--- config.mk ---
export PLATFORM = asap7
export DESIGN_NAME = system_crossbar_rr
export DESIGN_NICKNAME = d
export VERILOG_FILES = /design/src/rtl/system_crossbar_rr.sv
export SDC_FILE = /design/constraint.sdc
export NUM_CORES = 2
export LEC_CHECK = 0
export ABC_AREA = 0
export BUFFER_PORTS_ARGS = -buffer_cell BUFx4_ASAP7_75t_R
export CAP_MARGIN = 15
export CELL_PAD_IN_SITES_DETAIL_PLACEMENT = 1
export CELL_PAD_IN_SITES_GLOBAL_PLACEMENT = 1
export CORE_UTILIZATION = 30
export CORNER = BC
export DETAILED_ROUTE_END_ITERATION = 8
export HOLD_SLACK_MARGIN = 15.0
export PLACE_DENSITY_LB_ADDON = 0.1
export SYNTH_ARGS = -nofsm -noshare
export SYNTH_HDL_FRONTEND = slang
export SYNTH_SLANG_ARGS = --single-unit
--- constraint.sdc ---
# times in ps, capacitances in fF
create_clock -name clk -period 2740 [get_ports clk]
set_input_delay 411 -clock clk [delete_from_list [all_inputs] [get_ports clk]]
set_output_delay 411 -clock clk [all_outputs]
set_load 5 [all_outputs]
--- src/rtl/system_crossbar_rr.sv ---
// system_crossbar_rr: registered master/slave crossbar. Each slave has its own
// IDLE/BUSY/RESP FSM with two-class round-robin arbitration. Misses in the
// address map get a decode-error response, and stalled slaves get a timeout.
module system_crossbar_rr #(
  parameter int NUM_MASTERS    = 9,
  parameter int NUM_SLAVES     = 4,
  parameter int ADDR_WIDTH     = 32,
  parameter int DATA_WIDTH     = 32,
  parameter int ID_WIDTH       = 4,
  parameter logic [NUM_SLAVES*ADDR_WIDTH-1:0] SLAVE_BASE =
    {32'h3000_0000, 32'h2000_0000, 32'h1000_0000, 32'h0000_0000},
  parameter logic [NUM_SLAVES*ADDR_WIDTH-1:0] SLAVE_MASK =
    {32'hFFFF_0000, 32'hFFFF_0000, 32'hFFFF_0000, 32'hF000_0000},
  parameter logic [NUM_MASTERS-1:0] HI_PRIO_MASK = 9'h1FE,
  parameter int TIMEOUT_CYCLES = 256
) (
  input  logic                             clk,
  input  logic                             rst,
  input  logic [NUM_MASTERS-1:0]           m_req,
  input  logic [NUM_MASTERS-1:0]           m_we,
  input  logic [NUM_MASTERS*ADDR_WIDTH-1:0] m_addr,
  input  logic [NUM_MASTERS*DATA_WIDTH-1:0] m_wdata,
  input  logic [NUM_MASTERS*ID_WIDTH-1:0]   m_id,
  output logic [NUM_MASTERS-1:0]           m_ack,
  output logic [NUM_MASTERS-1:0]           m_err,
  output logic [NUM_MASTERS*DATA_WIDTH-1:0] m_rdata,
  output logic [NUM_SLAVES-1:0]            s_req,
  output logic [NUM_SLAVES-1:0]            s_we,
  output logic [NUM_SLAVES*ADDR_WIDTH-1:0] s_addr,
  output logic [NUM_SLAVES*DATA_WIDTH-1:0] s_wdata,
  output logic [NUM_SLAVES*ID_WIDTH-1:0]   s_id,
  input  logic [NUM_SLAVES-1:0]            s_ack,
  input  logic [NUM_SLAVES*DATA_WIDTH-1:0] s_rdata
);

  localparam int MW = (NUM_MASTERS > 1) ? $clog2(NUM_MASTERS) : 1;
  localparam int SW = (NUM_SLAVES > 1) ? $clog2(NUM_SLAVES) : 1;
  localparam int CW = $clog2(TIMEOUT_CYCLES);
  localparam logic [CW-1:0] CNT_LAST = CW'(TIMEOUT_CYCLES - 1);
  localparam logic [MW-1:0] MST_LAST = MW'(NUM_MASTERS - 1);

  typedef enum logic [1:0] {ST_IDLE, ST_BUSY, ST_RESP} state_t;

  state_t                           r_state [NUM_SLAVES];
  logic [MW-1:0]                    r_ptr   [NUM_SLAVES];
  logic [MW-1:0]                    r_win   [NUM_SLAVES];
  logic [CW-1:0]                    r_cnt   [NUM_SLAVES];
  logic [NUM_SLAVES-1:0]            r_s_req, r_s_we;
  logic [NUM_SLAVES*ADDR_WIDTH-1:0] r_s_addr;
  logic [NUM_SLAVES*DATA_WIDTH-1:0] r_s_wdata;
  logic [NUM_SLAVES*ID_WIDTH-1:0]   r_s_id;
  logic [NUM_MASTERS-1:0]           r_m_ack, r_m_err, r_dack, r_cool;
  logic [NUM_MASTERS*DATA_WIDTH-1:0] r_m_rdata;

  logic [NUM_MASTERS-1:0]           w_hit;
  logic [SW-1:0]                    w_sel   [NUM_MASTERS];
  logic [NUM_MASTERS-1:0]           w_reqv  [NUM_SLAVES];
  logic [NUM_MASTERS-1:0]           w_elig  [NUM_SLAVES];
  logic [NUM_SLAVES-1:0]            w_gnt, w_done, w_tmo;
  logic [MW-1:0]                    w_gidx  [NUM_SLAVES];
  logic [NUM_MASTERS-1:0]           w_derr, w_ack_nxt, w_err_nxt;
  logic [NUM_MASTERS*DATA_WIDTH-1:0] w_rdata_nxt;

  assign s_req   = r_s_req;
  assign s_we    = r_s_we;
  assign s_addr  = r_s_addr;
  assign s_wdata = r_s_wdata;
  assign s_id    = r_s_id;
  assign m_ack   = r_m_ack;
  assign m_err   = r_m_err;
  assign m_rdata = r_m_rdata;

  // Address decode: scan from the top so the lowest matching slave wins.
  always_comb begin
    for (int m = 0; m < NUM_MASTERS; m++) begin
      w_hit[m] = 1'b0;
      w_sel[m] = '0;
      for (int s = NUM_SLAVES - 1; s >= 0; s--) begin
        if ((m_addr[m*ADDR_WIDTH +: ADDR_WIDTH] & SLAVE_MASK[s*ADDR_WIDTH +: ADDR_WIDTH])
            == SLAVE_BASE[s*ADDR_WIDTH +: ADDR_WIDTH]) begin
          w_hit[m] = 1'b1;
          w_sel[m] = SW'(s);
        end
      end
    end
  end

  // Per-slave arbitration: the high class shadows the low class, then round-robin from ptr.
  always_comb begin
    int v_idx;
    v_idx = 0;
    for (int s = 0; s < NUM_SLAVES; s++) begin
      w_reqv[s] = '0;
      w_gnt[s]  = 1'b0;
      w_gidx[s] = '0;
      for (int m = 0; m < NUM_MASTERS; m++)
        w_reqv[s][m] = m_req[m] & w_hit[m] & (w_sel[m] == SW'(s));
      w_elig[s] = (|(w_reqv[s] & HI_PRIO_MASK)) ? (w_reqv[s] & HI_PRIO_MASK)
                                                 : (w_reqv[s] & ~HI_PRIO_MASK);
      for (int k = 0; k < NUM_MASTERS; k++) begin
        v_idx = int'(r_ptr[s]) + k;
        if (v_idx >= NUM_MASTERS) v_idx = v_idx - NUM_MASTERS;
        if (!w_gnt[s] && w_elig[s][v_idx]) begin
          w_gnt[s]  = 1'b1;
          w_gidx[s] = MW'(v_idx);
        end
      end
    end
  end

  // Next master response: at most one source per master (one slave or the decode-error path).
  always_comb begin
    w_ack_nxt   = '0;
    w_err_nxt   = '0;
    w_rdata_nxt = '0;
    w_done      = '0;
    w_tmo       = '0;
    w_derr      = '0;
    for (int s = 0; s < NUM_SLAVES; s++) begin
      w_done[s] = (r_state[s] == ST_BUSY) && s_ack[s];
      w_tmo[s]  = (r_state[s] == ST_BUSY) && !s_ack[s] && (r_cnt[s] == CNT_LAST);
      for (int m = 0; m < NUM_MASTERS; m++) begin
        if ((w_done[s] || w_tmo[s]) && (r_win[s] == MW'(m))) begin
          w_ack_nxt[m] = 1'b1;
          w_err_nxt[m] = w_tmo[s];
          if (w_done[s])
            w_rdata_nxt[m*DATA_WIDTH +: DATA_WIDTH] = s_rdata[s*DATA_WIDTH +: DATA_WIDTH];
        end
      end
    end
    for (int m = 0; m < NUM_MASTERS; m++) begin
      w_derr[m] = m_req[m] & ~w_hit[m] & ~r_dack[m] & ~r_cool[m];
      if (w_derr[m]) begin
        w_ack_nxt[m] = 1'b1;
        w_err_nxt[m] = 1'b1;
      end
    end
  end

  // Per-slave FSM: grant and latch the payload, hold it while busy, then one response cycle.
  always_ff @(posedge clk or posedge rst) begin
    if (rst) begin
      for (int s = 0; s < NUM_SLAVES; s++) begin
        r_state[s] <= ST_IDLE;
        r_ptr[s]   <= '0;
        r_win[s]   <= '0;
        r_cnt[s]   <= '0;
      end
      r_s_req   <= '0;
      r_s_we    <= '0;
      r_s_addr  <= '0;
      r_s_wdata <= '0;
      r_s_id    <= '0;
    end else begin
      for (int s = 0; s < NUM_SLAVES; s++) begin
        case (r_state[s])
          ST_IDLE: begin
            if (w_gnt[s]) begin
              r_s_req[s]                             <= 1'b1;
              r_s_we[s]                              <= m_we[w_gidx[s]];
              r_s_addr[s*ADDR_WIDTH +: ADDR_WIDTH]   <= m_addr[w_gidx[s]*ADDR_WIDTH +: ADDR_WIDTH];
              r_s_wdata[s*DATA_WIDTH +: DATA_WIDTH]  <= m_wdata[w_gidx[s]*DATA_WIDTH +: DATA_WIDTH];
              r_s_id[s*ID_WIDTH +: ID_WIDTH]         <= m_id[w_gidx[s]*ID_WIDTH +: ID_WIDTH];
              r_win[s]   <= w_gidx[s];
              r_ptr[s]   <= (w_gidx[s] == MST_LAST) ? '0 : w_gidx[s] + 1'b1;
              r_cnt[s]   <= '0;
              r_state[s] <= ST_BUSY;
            end
          end
          ST_BUSY: begin
            if (w_done[s] || w_tmo[s]) begin
              r_s_req[s] <= 1'b0;
              r_state[s] <= ST_RESP;
            end else begin
              r_cnt[s] <= r_cnt[s] + 1'b1;
            end
          end
          ST_RESP: r_state[s] <= ST_IDLE;
          default: r_state[s] <= ST_IDLE;
        endcase
      end
    end
  end

  // Registered master responses; decode errors get one blocking cycle and one cooldown cycle.
  always_ff @(posedge clk or posedge rst) begin
    if (rst) begin
      r_m_ack   <= '0;
      r_m_err   <= '0;
      r_m_rdata <= '0;
      r_dack    <= '0;
      r_cool    <= '0;
    end else begin
      r_m_ack   <= w_ack_nxt;
      r_m_err   <= w_err_nxt;
      r_m_rdata <= w_rdata_nxt;
      r_dack    <= w_derr;
      r_cool    <= r_dack;
    end
  end

endmodule

# After elaboration in Yosys (flattened, before gate mapping)
# Index checks and enable logic that the tools add are counted.
# classes
addsub,76
magnitude_cmp,76
eq_ne,110
n_shift,12
muxes,494
bitwise,99
reduce_logical,170
# op_table
operator,count
$mux 32,100
$shiftx 288x10->32,8
$lt 32x6->1 const B,36
$eq 16x14->1 const B,18
$logic_not 32->1,9
$mux 1,246
$sub 5x4->6 const B,32
$bmux 1 s4,40
$ge 5x4->1 const B,32
$mux 4,40
$eq 16x13->1 const B,9
$shiftx 36x7->4,4
$mux 2,44
$add 4x3->5 const B,16
$logic_and 1x1->1,80
$and 1x1->1,72
$eq 4x3->1 const B,16
$mux 8,8
$pmux 8 s2,4
$add 4x2->5 const B,8
$eq 2x2->1 const B,18
$logic_not 1->1,36
$mux 9,4
$add 8x1->8 const B,4
other kinds (23),153
# word_totals
reg_bits,676
inputBits,764

# Logic depth before layout (Yosys ltp)
# logic_depth
ltp_word,39
mapped_depth,20

# Least setup slack after synthesis
# Ideal clock, no wire load.
# synth_timing
path_type,input to register
startpoint,input port m_addr[20]
endpoint,"register r_s_addr[107], in the netlist s_addr[107]"
setup_time_ps,14.6
t_arrival_ps,831.2
required_ps,2725.4
path_slack_ps,1894.2
path_stages,16
path_buffers,2
cell_sequence,OR4x1 -> OR5x1 -> OR3x1 -> OR3x2 -> OR4x1 -> AOI211x1 -> AOI21x1 -> AND4x2 -> AO211x2 -> OR5x1 -> OR4x2 -> INVx4 -> BUFx12f -> BUFx12f -> AO221x1 -> OA21x2
# synth_between
elab_chain_cells,37
# synth_lines
element,line,rtl
start: declaration,21,"input logic [NUM_MASTERS*ADDR_WIDTH-1:0] m_addr,"
$eq 16x14->1,80,== SLAVE_BASE[s*ADDR_WIDTH +: ADDR_WIDTH]) begin
$mux 2 / $mux 1 (equally long branches) (4 in series),79,if ((m_addr[m*ADDR_WIDTH +: ADDR_WIDTH] & SLAVE_MASK[s*ADDR_WIDTH +: ADDR_WIDTH])
$eq 2x2->1 / $and 1x1->1 (equally long branches),97,w_reqv[s][m] = m_req[m] & w_hit[m] & (w_sel[m] == SW'(s));
$and 1x1->1 *,97,
$mux 9 *,98,w_elig[s] = (|(w_reqv[s] & HI_PRIO_MASK)) ? (w_reqv[s] & HI_PRIO_MASK)
$bmux 1 s4,103,if (!w_gnt[s] && w_elig[s][v_idx]) begin
$mux 1 (not written as such) (2 in series),103,
$mux 1,103,
(+17 left out),n/a,
$mux 1,103,
$logic_not 1->1,103,
$logic_and 1x1->1,103,
$mux 1,103,
$logic_not 1->1,103,
$logic_and 1x1->1,103,
$mux 4 / $mux 1 (equally long branches),103,
$shiftx 288x10->32 / $reduce_and 2->1 (equally long branches),n/a,
end signal: indexed assignment,161,r_s_addr[s*ADDR_WIDTH +: ADDR_WIDTH] <= m_addr[w_gidx[s]*ADDR_WIDTH +: ADDR_WIDTH];
end: declaration,49,logic [NUM_SLAVES*ADDR_WIDTH-1:0] r_s_addr;
# Mark *: on every way between the ends. The rest lies on a longest branch, timed or not. The select of a mux whose other input is x is not followed.
# A chain may end at the register's enable or synchronous reset.

# Final worst setup path
# layout_timing
startpoint,input port m_addr[221]
endpoint,"register r_s_addr[27], in the netlist s_addr[27]"
# layout_between
elab_chain_cells,38
# layout_lines
element,line
$eq 16x14->1,80
$mux 1 / $mux 2 (equally long branches) (4 in series),79
$and 1x1->1 / $logic_not 2->1 (equally long branches),97
$and 1x1->1 *,97
$reduce_or 8->1,98
$mux 9 *,98
$bmux 1 s4,103
$mux 1 (not written as such) (2 in series),103
(+18 left out),n/a
$mux 1,103
$logic_not 1->1,103
$logic_and 1x1->1,103
$mux 1,103
$logic_not 1->1,103
$logic_and 1x1->1,103
$mux 4 / $mux 1 (equally long branches),103
$shiftx 288x10->32 / $reduce_and 2->1 (equally long branches),n/a
# Marked as above.

==> reports/qor.yml <==
status: "completed"
die-area_um2: 3650
top_layer: "M7"
rsz0062_at_grt: "no"
syn2layout_area_growth_pct: 16.0
die_h_um: 60.4
finClkSkew_ps: 13.3
grt_pass1_vias: 90081
ys.flop_type: "DFFASRHQNx1"
synthArstFlopShare: 1.00
cap_violations: 0
dr.pass1.iters: 7
cts_root_buffer: "BUFx16f"
fillers: 20462
drc_errors: 0
numCtsBuffers: 46
drtIter0Drc: 3745
worst_path_max_delay_cell: "BUFx3"
critPathLaunchType: "primary input"
fmax_mhz: 942
grt_overflow: 0
setup_viol_count_final: 0
crit_chain: "BUFx4 > OR4x1 > OR2x2 > OR5x1 > OA211x2 > AO221x1 > NAND3x1 > OR4x1 > OR4x1 > AND5x2 > BUFx3 > NAND2x2 > BUFx3 > BUFx3 > AO21x1 > OR2x2 > OA211x2 > OR3x1"
hold_class: "flip-flop to flip-flop"
synth_area_um2: 1020
grt_max_degree: 145
rows: 216
holdBufCountCts: 0
routedWlPerCell_um: 5.51
tightest_slew_ps: 316
io_pins: 1350
yosys_warnings: 1
max_stage_delay_ps: 67
fp.dieW_um: 60.4
wl_m4_mm: 9.41
yosysSeqAreaShare: 0.250
final_cell_mix: "AO21x1 (1,475), BUFx4 (1,349), AND2x2 (949)"
numClockSinks: 676
grt_first_pass_wirelength_mm: 76.5
cts_tree: "built"
ys_ff_latch: 676
grt_use_total: 0.185
period_minus_slack_ps: 1061
finalHoldViolCount: 0
r2r_slack_ps: 1828
cts.path.max_buffers: 3
syn_area_per_cell_um2: 0.116
wl_m2_mm: 19.6
antenna_cells: 0
whs_ps: 34.3
vias_per_cell: 10.0
worstPathMaxFanout: 67
post-route-util: 0.349
start_util: 0.301
stdcell_area_um2: 1190
cp-end-kind: "flip-flop"
cts_setup_buffers: 0
post_dp_cell_area_um2: 1160
htree_levels: 2
post_cts_resized: 0
core_area_um2: 3400
path_clk_slew_ps: 15
required_ps: 2818
maxSlewViolCount: 0
fin_nets: 10913
drive_above_1_share: 0.358
cp_data_arrival_time_ps: 1140
port_buffers: 1349
ys_types: 55
tns_ps: 0
insertion_delay_ps: 90
place.gp.congestion: 0.677
layout_commonest_cell: "AO21x1"
totalWireLength_mm: 59.7
critical_path.top_delay_family: "simple AND/OR/NAND/NOR gates"
hpwlAfterDp_mm: 42.2
worstSetupPathType: "primary input to flip-flop"
final.period_utilization: 0.387
dr_wl_m3_mm: 25.7
maxSlewHeadroom: 0.0139
synthCells: 8830
worst-path-buf-inv: 4
drtAntennaViolNets: 0
num_vias: 108754
cell families (layout without fill, tap and decap cells):
| kind of cell | Yosys count | in the layout | synth area share |
|---|---|---|---|
| compound gates | 3207 | 3207 | 0.349 |
| xor+xnor | 61 | 61 | 0.00956 |
| fa+ha+maj | 2 | 2 | 0.000256 |
| buf+inv | 1668 | 2348 | 0.0988 |
| flops | 676 | 676 | 0.250 |
| other cells | 1 | 676 | 0.0000427 |
| simple gates | 3215 | 3215 | 0.292 |
Yosys cell counts, drive strengths merged, types with 82 or more instances:
cell type,instances,area (µm²)
AND2,952,83.3
AND3,504,44.1
AND4,395,40.4
AO21,1478,129
AO221,459,66.9
AOI21,118,13.8
BUF,874,66.4
DFFASRHQN,676,256
INV,794,34.8
NAND2,423,37.2
NOR2,116,10.1
OA21,234,23.9
OA211,505,58.9
OAI21,82,9.56
OR2,116,10.1
OR3,366,32.0
OR4,147,15.0
per-layer routing:
layer | global-route usage | up-vias
M1 | - | 34370
M2 | 0.380 | 61620
M3 | 0.343 | 10882
M4 | 0.107 | 1779
M5 | 0.0847 | 76
M6 | 0.00257 | 27
M7 | 0.00312 | -
area by class of cell:
cell class | instances | area (µm²) | area share
clock buffer | 62 | 22.1 | 0.0186
clock inverter | 22 | 4.40 | 0.00371
inverter | 794 | 34.8 | 0.0293
multi-input combinational | 6485 | 667 | 0.562
sequential | 676 | 256 | 0.216
tap | 650 | 19.0 | 0.0160
tie | 676 | 29.6 | 0.0249
timing repair buffer | 1470 | 153 | 0.129
worst paths after layout:
kind / startpoint / end / cells past startpoint
worst max-delay path: m_addr[221] / s_addr[27] / 18
worst min-delay path: r_dack[0] / r_cool[0] / 1
worst max register to register: r_ptr[15] / s_addr[27] / 17
worst min register to register: r_dack[0] / r_cool[0] / 1
max in group asynchronous: rst / s_addr[106] / 6
min in group asynchronous: rst / s_addr[90] / 2
metrics by stage:
stage	instances	setup slack [ps]
final	10835	1679
after global routing	10835	1687
after CTS	10818	1750
after detailed placement	10734	1650
after global placement	10726	1655
after floorplan	9505	1024
flip-flops by register name, indices dropped and copies added (netlist names), 16 cells and up:
signal,flops
m_rdata,288
r_cnt,32
r_ptr,16
r_win,16
s_addr,128
s_id,16
s_wdata,128
worst register-to-register path, stage delays in order, from the launching register on:
cell,delay (ps)
DFFASRHQNx1,123
INVx1,98
AO21x1,58
NAND2x1,36
OA21x2,25
NAND3x1,10
AO32x1,26
OR4x1,52
OR4x1,39
AND5x2,27
BUFx3,27
NAND2x2,51
BUFx3,113
BUFx3,86
AO21x1,76
OR2x2,14
OA211x2,21
OR3x1,13
Power is not shown: default switching activity piles up to over one toggle a cycle in this logic, so the estimate is an artifact.
